$ cat config.mk
export PLATFORM = ihp-sg13g2
export DESIGN_NAME = score_controller
export DESIGN_NICKNAME = d
export VERILOG_FILES = /design/src/rtl/score_pkg.sv /design/src/rtl/score_controller_bcd2_counter.sv /design/src/rtl/score_controller.sv
export SDC_FILE = /design/constraint.sdc
export NUM_CORES = 1
export LEC_CHECK = 0
export ABC_AREA = 1
export BUFFER_PORTS_ARGS = -buffer_cell sg13g2_buf_4
export CORE_MARGIN = 18
export CORE_UTILIZATION = 45
export DETAILED_ROUTE_END_ITERATION = 7
export GPL_TIMING_DRIVEN = 0
export MAX_ROUTING_LAYER = Metal4
export PLACE_DENSITY = 0.67
export SKIP_LAST_GASP = 1
export SLEW_MARGIN = 20
export SYNTH_ARGS = -nofsm -noshare
export SYNTH_HDL_FRONTEND = slang
export SYNTH_HIERARCHICAL = 1
export SYNTH_SLANG_ARGS = --single-unit
$ cat constraint.sdc
create_clock -name clk -period 3.02 [get_ports clk]
set_input_delay 0.906 -clock clk [delete_from_list [all_inputs] [get_ports clk]]
set_output_delay 0.906 -clock clk [all_outputs]
set_load 0.01 [all_outputs]
$ cat src/rtl/score_pkg.sv
// Shared types and constants for the Tron match score sequencer.
package score_pkg;

  typedef enum logic [1:0] {
    ST_PLAY = 2'd0,
    ST_HOLD = 2'd1,
    ST_OVER = 2'd2
  } state_e;

  localparam logic [3:0] BLANK_DIGIT = 4'hF;

  localparam logic [1:0] WIN_NONE = 2'b00;
  localparam logic [1:0] WIN_P1   = 2'b01;
  localparam logic [1:0] WIN_P2   = 2'b10;

  // Two-digit BCD to binary, used to compare a score against WIN_SCORE.
  function automatic logic [6:0] bcd2bin(input logic [3:0] tens, input logic [3:0] units);
    return ({3'b000, tens} * 7'd10) + {3'b000, units};
  endfunction

endpackage

$ cat src/rtl/score_controller_bcd2_counter.sv
// Two-digit BCD up-counter, saturating at 99, with synchronous clear.
module bcd2_counter
  import score_pkg::*;
(
  input  logic       clk,
  input  logic       rst,
  input  logic       clr,
  input  logic       inc,
  output logic [3:0] tens,
  output logic [3:0] units,
  output logic [3:0] nxt_tens,
  output logic [3:0] nxt_units
);

  logic [3:0] tens_q, tens_d;
  logic [3:0] units_q, units_d;

  // Next value: clear wins over increment; 99 holds.
  always_comb begin
    tens_d  = tens_q;
    units_d = units_q;
    if (clr) begin
      tens_d  = 4'd0;
      units_d = 4'd0;
    end else if (inc && !(tens_q == 4'd9 && units_q == 4'd9)) begin
      if (units_q == 4'd9) begin
        units_d = 4'd0;
        tens_d  = tens_q + 4'd1;
      end else begin
        units_d = units_q + 4'd1;
      end
    end
  end

  // Digit registers.
  always_ff @(posedge clk) begin
    if (rst) begin
      tens_q  <= 4'd0;
      units_q <= 4'd0;
    end else begin
      tens_q  <= tens_d;
      units_q <= units_d;
    end
  end

  assign tens      = tens_q;
  assign units     = units_q;
  assign nxt_tens  = tens_d;
  assign nxt_units = units_d;

endmodule

$ cat src/rtl/score_controller.sv
// Match-level score sequencer: per-player BCD scores, post-point hold-off,
// winner detection and winner-digit blinking.
module score_controller
  import score_pkg::*;
#(
  parameter int WIN_SCORE   = 10,
  parameter int HOLD_CYCLES = 50_000_000,
  parameter int BLINK_DIV   = 25_000_000
) (
  input  logic       clk,
  input  logic       rst,
  input  logic       p1_point,
  input  logic       p2_point,
  input  logic       new_match,
  output logic [3:0] player1_score_tens,
  output logic [3:0] player1_score_units,
  output logic [3:0] player2_score_tens,
  output logic [3:0] player2_score_units,
  output logic       match_over,
  output logic [1:0] winner,
  output logic       hold_active
);

  localparam int HW = (HOLD_CYCLES > 1) ? $clog2(HOLD_CYCLES) : 1;
  localparam int BW = (BLINK_DIV > 1) ? $clog2(BLINK_DIV) : 1;
  localparam logic [HW-1:0] HOLD_LOAD  = HW'(HOLD_CYCLES - 1);
  localparam logic [BW-1:0] BLINK_LAST = BW'(BLINK_DIV - 1);
  localparam logic [6:0]    WIN_BIN    = 7'(WIN_SCORE);

  state_e        state_q, state_d;
  logic [HW-1:0] hold_q, hold_d;
  logic [BW-1:0] blink_q, blink_d;
  logic          phase_q, phase_d;
  logic [1:0]    winner_q, winner_d;

  logic          p1_inc, p2_inc;
  logic [3:0]    p1_tens, p1_units, p1_nxt_tens, p1_nxt_units;
  logic [3:0]    p2_tens, p2_units, p2_nxt_tens, p2_nxt_units;
  logic          p1_wins, p2_wins;

  // A score only moves on a lone point pulse in PLAY; a draw or new_match
  // leaves it alone (new_match clears instead).
  assign p1_inc = (state_q == ST_PLAY) && p1_point && !p2_point && !new_match;
  assign p2_inc = (state_q == ST_PLAY) && p2_point && !p1_point && !new_match;

  bcd2_counter u_p1 (
    .clk      (clk),
    .rst      (rst),
    .clr      (new_match),
    .inc      (p1_inc),
    .tens     (p1_tens),
    .units    (p1_units),
    .nxt_tens (p1_nxt_tens),
    .nxt_units(p1_nxt_units)
  );

  bcd2_counter u_p2 (
    .clk      (clk),
    .rst      (rst),
    .clr      (new_match),
    .inc      (p2_inc),
    .tens     (p2_tens),
    .units    (p2_units),
    .nxt_tens (p2_nxt_tens),
    .nxt_units(p2_nxt_units)
  );

  assign p1_wins = (bcd2bin(p1_nxt_tens, p1_nxt_units) == WIN_BIN);
  assign p2_wins = (bcd2bin(p2_nxt_tens, p2_nxt_units) == WIN_BIN);

  // Next-state logic for the match FSM and its hold/blink counters.
  always_comb begin
    state_d  = state_q;
    hold_d   = hold_q;
    blink_d  = blink_q;
    phase_d  = phase_q;
    winner_d = winner_q;
    if (new_match) begin
      state_d  = ST_PLAY;
      hold_d   = '0;
      blink_d  = '0;
      phase_d  = 1'b0;
      winner_d = WIN_NONE;
    end else begin
      case (state_q)
        ST_PLAY: begin
          if (p1_point && p2_point) begin
            state_d = ST_HOLD;
            hold_d  = HOLD_LOAD;
          end else if (p1_point) begin
            if (p1_wins) begin
              state_d  = ST_OVER;
              winner_d = WIN_P1;
              blink_d  = '0;
              phase_d  = 1'b0;
            end else begin
              state_d = ST_HOLD;
              hold_d  = HOLD_LOAD;
            end
          end else if (p2_point) begin
            if (p2_wins) begin
              state_d  = ST_OVER;
              winner_d = WIN_P2;
              blink_d  = '0;
              phase_d  = 1'b0;
            end else begin
              state_d = ST_HOLD;
              hold_d  = HOLD_LOAD;
            end
          end
        end
        ST_HOLD: begin
          if (hold_q == '0) begin
            state_d = ST_PLAY;
          end else begin
            hold_d = hold_q - 1'b1;
          end
        end
        ST_OVER: begin
          if (blink_q == BLINK_LAST) begin
            blink_d = '0;
            phase_d = ~phase_q;
          end else begin
            blink_d = blink_q + 1'b1;
          end
        end
        default: state_d = ST_PLAY;
      endcase
    end
  end

  // FSM and counter registers.
  always_ff @(posedge clk) begin
    if (rst) begin
      state_q  <= ST_PLAY;
      hold_q   <= '0;
      blink_q  <= '0;
      phase_q  <= 1'b0;
      winner_q <= WIN_NONE;
    end else begin
      state_q  <= state_d;
      hold_q   <= hold_d;
      blink_q  <= blink_d;
      phase_q  <= phase_d;
      winner_q <= winner_d;
    end
  end

  // Output mux: in the blank phase of OVER only the winner's digits go dark.
  always_comb begin
    player1_score_tens  = p1_tens;
    player1_score_units = p1_units;
    player2_score_tens  = p2_tens;
    player2_score_units = p2_units;
    if (state_q == ST_OVER && phase_q) begin
      if (winner_q == WIN_P1) begin
        player1_score_tens  = BLANK_DIGIT;
        player1_score_units = BLANK_DIGIT;
      end else if (winner_q == WIN_P2) begin
        player2_score_tens  = BLANK_DIGIT;
        player2_score_units = BLANK_DIGIT;
      end
    end
  end

  assign match_over  = (state_q == ST_OVER);
  assign hold_active = (state_q == ST_HOLD);
  assign winner      = winner_q;

endmodule

Word-level counts from Yosys, hierarchy flattened. Index checks and enable logic that the tools add are counted.

Input bits: 5. Memories: 0. Memory bits (read-only): 0. Bits in latches: 0. RAM bits: 0. Output and inout bits: 20. Flip-flop bits (word level): 72.

$add $sub $neg: 8. Bitwise operators: 3. Reduce and logical (&&, ||, !) cells: 29. Multiplexer cells: 54. Shifts and indexed selects: 0. Div/mod/pow operators: 0. Equality and inequality tests: 22. Multiply operators: 2. Order comparisons: 0.

Operator list (number): 2-to-1 mux 26 bit (6); 2-to-1 mux 25 bit (6); 2-to-1 mux 4 bit (22); case mux 26 bit (2 select lines) (1); case mux 25 bit (2 select lines) (1); logical NOT 26 bit (1); subtractor 26 x 1 -> 26 bit (second input constant) (1); adder 25 x 1 -> 25 bit (second input constant) (1); == test 25 bit (second input constant) (1); 2-to-1 mux 2 bit (10); adder 4 x 1 -> 4 bit (second input constant) (4); == test 4 bit (second input constant) (4); AND reduction 5 bit (3); adder 7 x 4 -> 7 bit (2); == test 7 x 4 -> 1 bit (second input constant) (2); logical AND 1 bit (12); multiplier 4 x 3 -> 6 bit (second input constant) (2); inequality test 4 x 3 -> 1 bit (second input constant) (3); inequality test 3 bit (second input constant) (3); nonzero test 2 bit (4); 2-to-1 mux 1 bit (6); inequality test 2 x 1 -> 1 bit (second input constant) (3); case mux 2 bit (3 select lines) (1); AND reduction 6 bit (1); other kinds (9) (18).

Longest topological paths before layout. Gate-level depths: netlist (run 1).

Word-level depth: 15. Mapped depth: 22.

Modules after synthesis. Netlist (run 1), hierarchy kept.

By module, submodules not included: score_controller (sequential area each 2743.4 sq um, times used 1, cells each 455, area each 6110.7 sq um); bcd2_counter (sequential area each 391.9 sq um, times used 2, cells each 58, area each 858.2 sq um).

Worst setup path after synthesis (run 1). Ideal clock, no wire load.

Kind: input to register. Start point: input new_match. End point: register blink_q[16]. Arrival time: 2.746 ns. Path buffers: 1. Cell stages on the path: 18. Setup time: 0.124 ns. Path slack: 0.150 ns. Path through: nand2b_1 -> nor3_1 -> nand3_1 -> nor3_2 -> nand2_2 -> nor2b_2 -> nor2_2 -> nor2_1 -> a21oi_1 -> a21oi_1 -> nand4_1 -> nand2_1 -> nand3_1 -> nand2_1 -> inv_1 -> buf_1 -> nor4_1 -> nor3_1.

Cells in the longest elaborated chain, start to end: 10.

RTL lines: start, declared (line score_controller.sv:14) `input logic new_match,`; logical NOT 1 bit (line score_controller.sv:44) `assign p2_inc = (state_q == ST_PLAY) && p2_point && !p1_point && !new_match;`; logical AND 1 bit (line score_controller.sv:44); named net p2_inc (line score_controller.sv:36) `logic p1_inc, p2_inc;`; logical AND 1 bit (line score_controller_bcd2_counter.sv:25) `end else if (inc && !(tens_q == 4'd9 && units_q == 4'd9)) begin`; 2-to-1 mux 4 bit (line score_controller_bcd2_counter.sv:25); 2-to-1 mux 4 bit (line score_controller_bcd2_counter.sv:22) `if (clr) begin`; named net p2_nxt_tens[3] (line score_controller.sv:38) `logic [3:0] p2_tens, p2_units, p2_nxt_tens, p2_nxt_units;`; multiplier 4 x 3 -> 6 bit (line score_pkg.sv:18) `return ({3'b000, tens} * 7'd10) + {3'b000, units};`; adder 7 x 4 -> 7 bit (line score_pkg.sv:18); == test 7 x 4 -> 1 bit (line score_controller.sv:69) `assign p2_wins = (bcd2bin(p2_nxt_tens, p2_nxt_units) == WIN_BIN);`; inequality test 3 bit (no line); AND reduction 5 bit (no line); end signal, assigned (line score_controller.sv:143) `blink_q <= blink_d;`; end, declared (line score_controller.sv:32) `logic [BW-1:0] blink_q, blink_d;`.

The timed path passes the listed nets, and every way through them passes these cells. A chain may end at the register's enable or synchronous reset.

Worst setup path after layout (run 1). Same ends and word-level chain as after synthesis.

==> qor.log, run 1 <==
qor: layout.postLayoutCellArea 9450 µm²
qor: drt.ant_nets 0
qor: global_routing.global_route_wire_length_before_repair 23.3 mm
qor: floorplanning.fp.dieH 168 µm
qor: synthesis.synth-simple-area-share 32.5%
qor: global_routing.globalRouteOverflowTotal 0
qor: worst_hold_path.timing.hold.worst.start blink_q[21]
qor: synthesis.yosysUniqueCellTypes 29
qor: global_routing.globalRoutemetal4Util 0%
qor: clock_network.clock_sinks 72
qor: layout.final_common_cell sg13g2_inv_1
qor: critical_path.r2r_slack 0.49 ns
qor: critical_path.critPathCaptureType flip-flop
qor: layout.antenna-diode-count 0
qor: power.cellInternalPower 1780 µW
qor: outcome.run_status complete, but fails checks
qor: placed_design.routabilityCongestion 0.555
qor: floorplanning.initial_util 46.3%
qor: clock_network.worst_setup_hold_path_clk_slew 0.03 ns
qor: drt.drcViolationCount 0
qor: sta.worst_slew_pin_slew 0.253 ns
qor: layout.final_cells 723
qor: synthesis.synthXorXnorAreaFrac 0.742%
qor: sta.timing.slew.headroom 89.9%
qor: synthesis.synth_warnings 5
qor: global_routing.grt_max_degree 17
qor: clock_network.clock_tree_root_driver_cell sg13g2_buf_4
qor: flow_run.max-cap-violations 0
qor: clock_network.htree_num_levels 4
qor: placed_design.placed_cells_incl_taps 681
qor: sta.post-route-min-period 2.86 ns
qor: floorplanning.core_region_area 16,900 µm²
qor: sta.layout_setup_ws 0.162 ns
qor: power.switchingPower 376 µW
qor: clock_network.cts-buffers-inserted 17
qor: global_routing.groute.layer.metal3.usage 10.8%
qor: synthesis.synth_seq_cells 72
qor: synthesis.mappedNetlistArea 7830 µm²
qor: power.power.clock.fraction 31.3%
qor: placed_design.post-dp-hpwl 10.5 mm
qor: floorplanning.die-area 28,200 µm²
qor: sta.tns 0 ns
qor: global_routing.most_used_routing_layer_in_global_routing Metal2
qor: critical_path.timing.rr.start state_q[1]
qor: power.pwr-share-comb 7.2%
qor: worst_hold_path.type_of_the_tightest_min_delay_check reg -> reg
qor: power.p_per_area 228 nW/µm²
qor: floorplanning.row_count 34
qor: floorplanning.chipWidth 168 µm
qor: clock_network.cts-root-to-sink-buffers 2
qor: placed_design.place_worst_setup_slack -0.815 ns
qor: critical_path.crit-reg2reg-capture blink_q[16]
qor: critical_path.worstSetupEndpoint blink_q[16]
qor: floorplanning.n_tap_cell 0
qor: clock_network.clock_latency_of_the_later_clocked_register_in_the_worst_skew_pair 0.34 ns
qor: drt.detailroute.via_count 4,027
qor: synthesis.postSynthCellCount 571
qor: synthesis.post_synth_mux_area_share 0%
qor: critical_path.critPathLaunch new_match
qor: drt.detail_route.wirelength 14.0 mm
qor: floorplanning.num_io_pins 25
qor: sta.grt_setup_unrepaired yes
qor: synthesis.dominant_combinational_cell_family_by_area_after_synthesis simple AND/OR/NAND/NOR gates
qor: critical_path.setup.worst_path.class in -> reg
qor: sta.clock-skew-final 0.00698 ns
qor: sta.final_min_period_over_clock_period 94.6%
qor: clock_network.tritoncts built
qor: sta.finalHoldViolCount 0
qor: placed_design.buffer_ports.inserted 24
qor: global_routing.number_of_global_route_vias_before_repair 3,990
qor: drt.detail_route.wl_per_cell 19.3 µm
qor: outcome.violations_in_the_final_reports max-fanout violations
qor: layout.final_cell_mix sg13g2_inv_1, sg13g2_nor2_1, sg13g2_dfrbpq_1, sg13g2_tiehi, sg13g2_nand2_1
qor: drt.viasPerCell 5.57
qor: synthesis.post_synth.cell_area_avg 13.7 µm²
qor: critical_path.cp-start-kind input pin
qor: power.relative_contribution_of_sequential_cells_to_total_power 61.5%
qor: power.worst_vdd_rail_ir_drop 9.16 mV
qor: sta.slew_violations 0
qor: sta.fmaxAchievable 0.350 GHz
qor: global_routing.grt_antenna_before_repair 0
qor: drt.first_iter_violations 218
qor: synthesis.ys_seq_area_share 45.1%
qor: sta.max_fanout_violation_count 1
qor: critical_path.critPathRequiredTime 3.24 ns
qor: power.pleak 0.504 µW
qor: critical_path.r2r.worst_path.cells 19
qor: layout.final_net_count 722
qor: global_routing.grt_use_metal2 18.3%
qor: synthesis.area_fraction_in_compound_gates_after_synthesis 14.0%
qor: drt.dr.pass1.iters 4
qor: layout.fraction_of_layout_cells_with_a_size_suffix_above_1 14.1%
qor: layout.areaGrowthSynthToFinish 20.7%
qor: critical_path.cp.arrival 3.08 ns
qor: critical_path.crit_path_max_fanout 8
qor: sta.finalSetupViolations 0
qor: global_routing.all_layer_gr_usage 9.78%
qor: placed_design.dpl_cell_area 8800 µm²
qor: power.switching_share 17.4%
-- power groups by stage --
stage               Combinational [µW]  Clock [µW]  Sequential [µW]
CTS                                145         692             1330
global placement                   135           0             1340
detailed placement                 144           0             1340
floorplan                          105           0             1340
finish                             154         675             1330
global route                       173         728             1330
-- metal layers --
layer	up-vias	routed length, µm
Metal1	2169	-
Metal2	1780	7570
Metal3	78	6020
Metal4	0	380
Metal5	-	0
-- layout make-up --
type	instances	area [µm²]
Clock buffer	17	392
Fill cell	991	7460
Buffer	12	127
Timing Repair Buffer	58	639
Clock inverter	8	43.5
Inverter	79	457
Sequential cell	72	3530
Tie cell	72	523
Multi-Input combinational cell	405	3740
-- registers in the layout, summed over array words and instances (netlist names) --
| name | flops |
|---|---|
| blink_q | 25 |
| hold_q | 26 |
| phase_q | 1 |
| state_q | 2 |
| u_p1/tens | 4 |
| u_p1/units | 4 |
| u_p2/tens | 4 |
| u_p2/units | 4 |
| winner | 2 |
-- cell usage after synthesis --
cell | n | area, µm²
sg13g2_buf_1 | 10 | 72.6
sg13g2_tiehi | 3 | 21.8
sg13g2_inv_2 | 6 | 43.5
sg13g2_nand2b_1 | 24 | 218
sg13g2_a21o_1 | 5 | 63.5
sg13g2_nor2_2 | 9 | 98.0
sg13g2_inv_8 | 1 | 18.1
sg13g2_a221oi_1 | 6 | 87.1
sg13g2_a22oi_1 | 6 | 65.1
sg13g2_nand2_2 | 6 | 65.3
sg13g2_nand3_1 | 28 | 254
sg13g2_inv_1 | 72 | 392
sg13g2_nor2_1 | 75 | 544
sg13g2_nor2b_2 | 3 | 38.1
sg13g2_nor3_2 | 11 | 180
sg13g2_nand4_1 | 11 | 120
sg13g2_nand2_1 | 73 | 530
sg13g2_and2_1 | 1 | 9.07
sg13g2_nor3_1 | 23 | 209
sg13g2_a21oi_1 | 41 | 372
sg13g2_nor2b_1 | 18 | 163
sg13g2_nand3b_1 | 2 | 25.4
sg13g2_buf_2 | 1 | 9.07
sg13g2_o21ai_1 | 42 | 381
sg13g2_buf_16 | 1 | 45.4
sg13g2_xnor2_1 | 4 | 58.1
sg13g2_dfrbpq_1 | 72 | 3530
sg13g2_nor4_1 | 8 | 87.1
sg13g2_a21oi_2 | 9 | 131
-- repair_timing --
action	in CTS	in global routing
resized for setup	7	12
hold buffers	0	0
setup buffers	7	10
endpoints found under the setup margin	48	35
pin swaps	5	7
-- stage by stage --
step | total power [µW] | util (%) | hold WS (ns)
final | 2160 | 55.9 | 0.299
after global routing | 2230 | 55.9 | 0.318
after CTS | 2160 | 55.1 | 0.298
after detailed placement | 1480 | 52.1 | 0.289
after global placement | 1470 | 51.3 | 0.290
after floorplan | 1440 | - | 0.270
-- how the worst min path moves through the flow --
stage               depth (start not counted)     endpoint  slack [ns]
finish                                      2  blink_q[21]        0.30
detailed placement                          2  blink_q[21]        0.29
floorplan                                   2  blink_q[21]        0.27
global placement                            2   hold_q[12]        0.29
CTS                                         2  blink_q[21]        0.30
global route                                2  blink_q[21]        0.32
-- logic make-up after synthesis --
group                  Yosys count
XOR/XNOR                         4
buffers and inverters           91
other                            3
flip-flops                      72
AND/OR/NAND/NOR                292
AO/OA/AOI/OAI                  109
-- critical path, cell delays in order --
cell and delay (ns):
sg13g2_buf_4 0.09, sg13g2_nand2b_2 0.13, sg13g2_nor3_2 0.14, sg13g2_nand3_1 0.13, sg13g2_nor3_2 0.15, sg13g2_buf_1 0.14, sg13g2_nand4_1 0.11, sg13g2_nand2_1 0.08
sg13g2_nor2_1 0.07, sg13g2_o21ai_1 0.10, sg13g2_nand4_1 0.19, sg13g2_nand2_1 0.10, sg13g2_nand3_1 0.14, sg13g2_nand2_2 0.09, sg13g2_inv_2 0.08, sg13g2_buf_1 0.11
sg13g2_buf_2 0.14, sg13g2_nor4_2 0.14, sg13g2_nor3_1 0.07
(Power assumes the default switching activity.)
==> run 2: changes to the inputs <==
clock period = 2.6 ns   (was 3.02 ns; I/O delays follow)
==> qor.log, run 2 (synthesis gave the netlist of run 1 again) <==
qor: sta.slew_violations 0
qor: sta.fmaxAchievable 0.397 GHz
qor: global_routing.grt_antenna_before_repair 0
qor: critical_path.crit_path_max_fanout 8
qor: floorplanning.row_count 34
qor: drt.viasPerCell 5.58
qor: critical_path.critPathCaptureType flip-flop
qor: worst_hold_path.type_of_the_tightest_min_delay_check reg -> reg
qor: power.p_per_area 256 nW/µm²
qor: clock_network.cts-root-to-sink-buffers 2
qor: layout.final_cell_mix sg13g2_inv_1, sg13g2_dfrbpq_1, sg13g2_tiehi, sg13g2_nor2_1, sg13g2_nand2_1
qor: drt.detail_route.wirelength 14.7 mm
qor: sta.max_fanout_violation_count 1
qor: outcome.run_status complete, but fails checks
qor: sta.hold_ws 0.299 ns
qor: layout.top_register hold_q
qor: placed_design.routabilityCongestion 0.558
qor: critical_path.cp-start-kind input pin
qor: drt.detail_route.wl_per_cell 19.6 µm
qor: layout.fraction_of_layout_cells_with_a_size_suffix_above_1 16.6%
qor: floorplanning.num_io_pins 25
qor: sta.finalHoldViolCount 0
qor: clock_network.clock_latency_of_the_later_clocked_register_in_the_worst_skew_pair 0.33 ns
qor: flow_run.max-cap-violations 0
qor: power.design_power_total 2520 µW
qor: global_routing.number_of_global_route_vias_before_repair 4,054
qor: drt.routedLengthmetal2 7.77 mm
qor: layout.reg.largest.list hold_q (26), blink_q (25)
qor: clock_network.htree_num_levels 4
qor: floorplanning.die-area 28,200 µm²
qor: sta.grt_setup_unrepaired yes
qor: drt.ant_nets 0
qor: placed_design.place_worst_setup_slack -1.01 ns
qor: sta.post-route-min-period 2.52 ns
qor: power.pwr-share-comb 7.8%
qor: layout.antenna-diode-count 0
qor: sta.worst_slew_pin_slew 0.280 ns
qor: power.switching_share 17.4%
qor: clock_network.cts-buffers-inserted 17
qor: drt.highest_layer Metal4
qor: placed_design.post-dp-hpwl 10.7 mm
qor: sta.clock-skew-final 0.00385 ns
qor: floorplanning.core_region_area 16,900 µm²
qor: sta.layout_setup_ws 0.0806 ns
qor: clock_network.clock_tree_root_driver_cell sg13g2_buf_4
qor: drt.dr_wl_metal4 678 µm
qor: power.relative_contribution_of_sequential_cells_to_total_power 61.2%
qor: outcome.violations_in_the_final_reports max-fanout violations
qor: sta.timing.slew.headroom 88.9%
qor: placed_design.buffer_ports.inserted 24
qor: floorplanning.chipWidth 168 µm
qor: layout.final_net_count 748
qor: clock_network.clock_sinks 72
qor: critical_path.critPathRequiredTime 2.82 ns
qor: layout.storage_cell_area 3530 µm²
qor: drt.route.metal3.wl 6.22 mm
qor: floorplanning.initial_util 46.3%
qor: power.switchingPower 439 µW
qor: sta.finalSetupViolations 0
qor: layout.multi_input_gate_area 3800 µm²
qor: layout.fin_util 58.2%
qor: drt.dr.pass1.iters 4
qor: clock_network.tritoncts built
qor: layout.max_reg_flops 26
qor: layout.final_cells 749
qor: drt.detailroute.via_count 4,182
qor: layout.areaGrowthSynthToFinish 25.7%
qor: global_routing.globalRouteOverflowTotal 0
qor: power.pleak 0.490 µW
qor: placed_design.placed_cells_incl_taps 681
qor: floorplanning.fp.dieH 168 µm
qor: drt.drcViolationCount 0
qor: power.cellInternalPower 2080 µW
qor: layout.final_common_cell sg13g2_inv_1
qor: global_routing.global_route_wire_length_before_repair 23.8 mm
qor: floorplanning.n_tap_cell 0
qor: power.power.clock.fraction 31.0%
qor: clock_network.worst_setup_hold_path_clk_slew 0.03 ns
qor: clock_network.cts_hold_buf 0
qor: critical_path.cp.arrival 2.74 ns
qor: drt.first_iter_violations 320
qor: sta.final_min_period_over_clock_period 96.9%
qor: global_routing.all_layer_gr_usage 9.96%
qor: critical_path.r2r_slack 0.19 ns
qor: power.worst_vdd_rail_ir_drop 2.45 mV
qor: global_routing.grt_max_degree 17
qor: layout.number_of_filler_instances_in_the_final_layout 932
qor: critical_path.setup.worst_path.class in -> reg
run 2: cell types whose count changed in the layout (fill, tap and decap cells not counted), sizes merged:
cell	delta
buf	+26
run 2: power groups by stage:
stage	Combinational, µW	Clock, µW	Sequential [µW]
detailed placement	169	0	1560
CTS	181	796	1540
finish	195	781	1540
global placement	158	0	1550
floorplan	122	0	1550
global route	217	841	1540
run 2: what timing repair did:
item                                   CTS  global route
cloned                                   0             0
resized for setup                       21            24
setup buffers                           22            24
setup endpoints to repair               51            55
endpoints found under the hold margin    0             0
pin swaps                                9            23
run 2: critical path, cell delays in order:
cell and delay [ns]:
sg13g2_buf_16 0.06, sg13g2_nand2b_2 0.12, sg13g2_nor3_2 0.12, sg13g2_buf_1 0.10, sg13g2_buf_1 0.07, sg13g2_nand3_1 0.11, sg13g2_nor2_1 0.11, sg13g2_xnor2_1 0.12
sg13g2_nor2_2 0.09, sg13g2_nand2_1 0.09, sg13g2_o21ai_1 0.06, sg13g2_nand4_1 0.20, sg13g2_nand2_2 0.08, sg13g2_nand3_1 0.12, sg13g2_nand2_2 0.08, sg13g2_inv_4 0.06
sg13g2_buf_8 0.09, sg13g2_buf_16 0.07, sg13g2_nor4_2 0.14, sg13g2_nor3_1 0.05
run 2: final timing paths:
kind                                     to  cells past startpoint   startpoint
worst max-delay path            blink_q[16]                     20    new_match
worst min register to register  blink_q[21]                      2  blink_q[21]
worst max register to register   hold_q[21]                     17    hold_q[0]
worst min-delay path            blink_q[21]                      2  blink_q[21]
run 2: per-layer routing:
layer	track usage, %	up-vias
Metal1	-	2221
Metal2	18.7	1838
Metal3	10.8	123
Metal4	0.146	0
Metal5	-	-
run 2: layout make-up:
cell class / count / share of cell area, %
multi-input combinational: 405 / 38.6
sequential: 72 / 35.8
timing repair buffer: 84 / 9.51
tie: 72 / 5.31
inverter: 79 / 4.70
clock buffer: 17 / 3.98
buffer: 12 / 1.62
clock inverter: 8 / 0.442
run 2: metrics by stage:
stage                     setup TNS, ns  area, µm²
after floorplan                       0       8350
after global placement           -23.57       8700
after detailed placement         -36.10       8820
after CTS                       -0.0241       9520
after global routing             -0.394       9840
final                                 0       9840
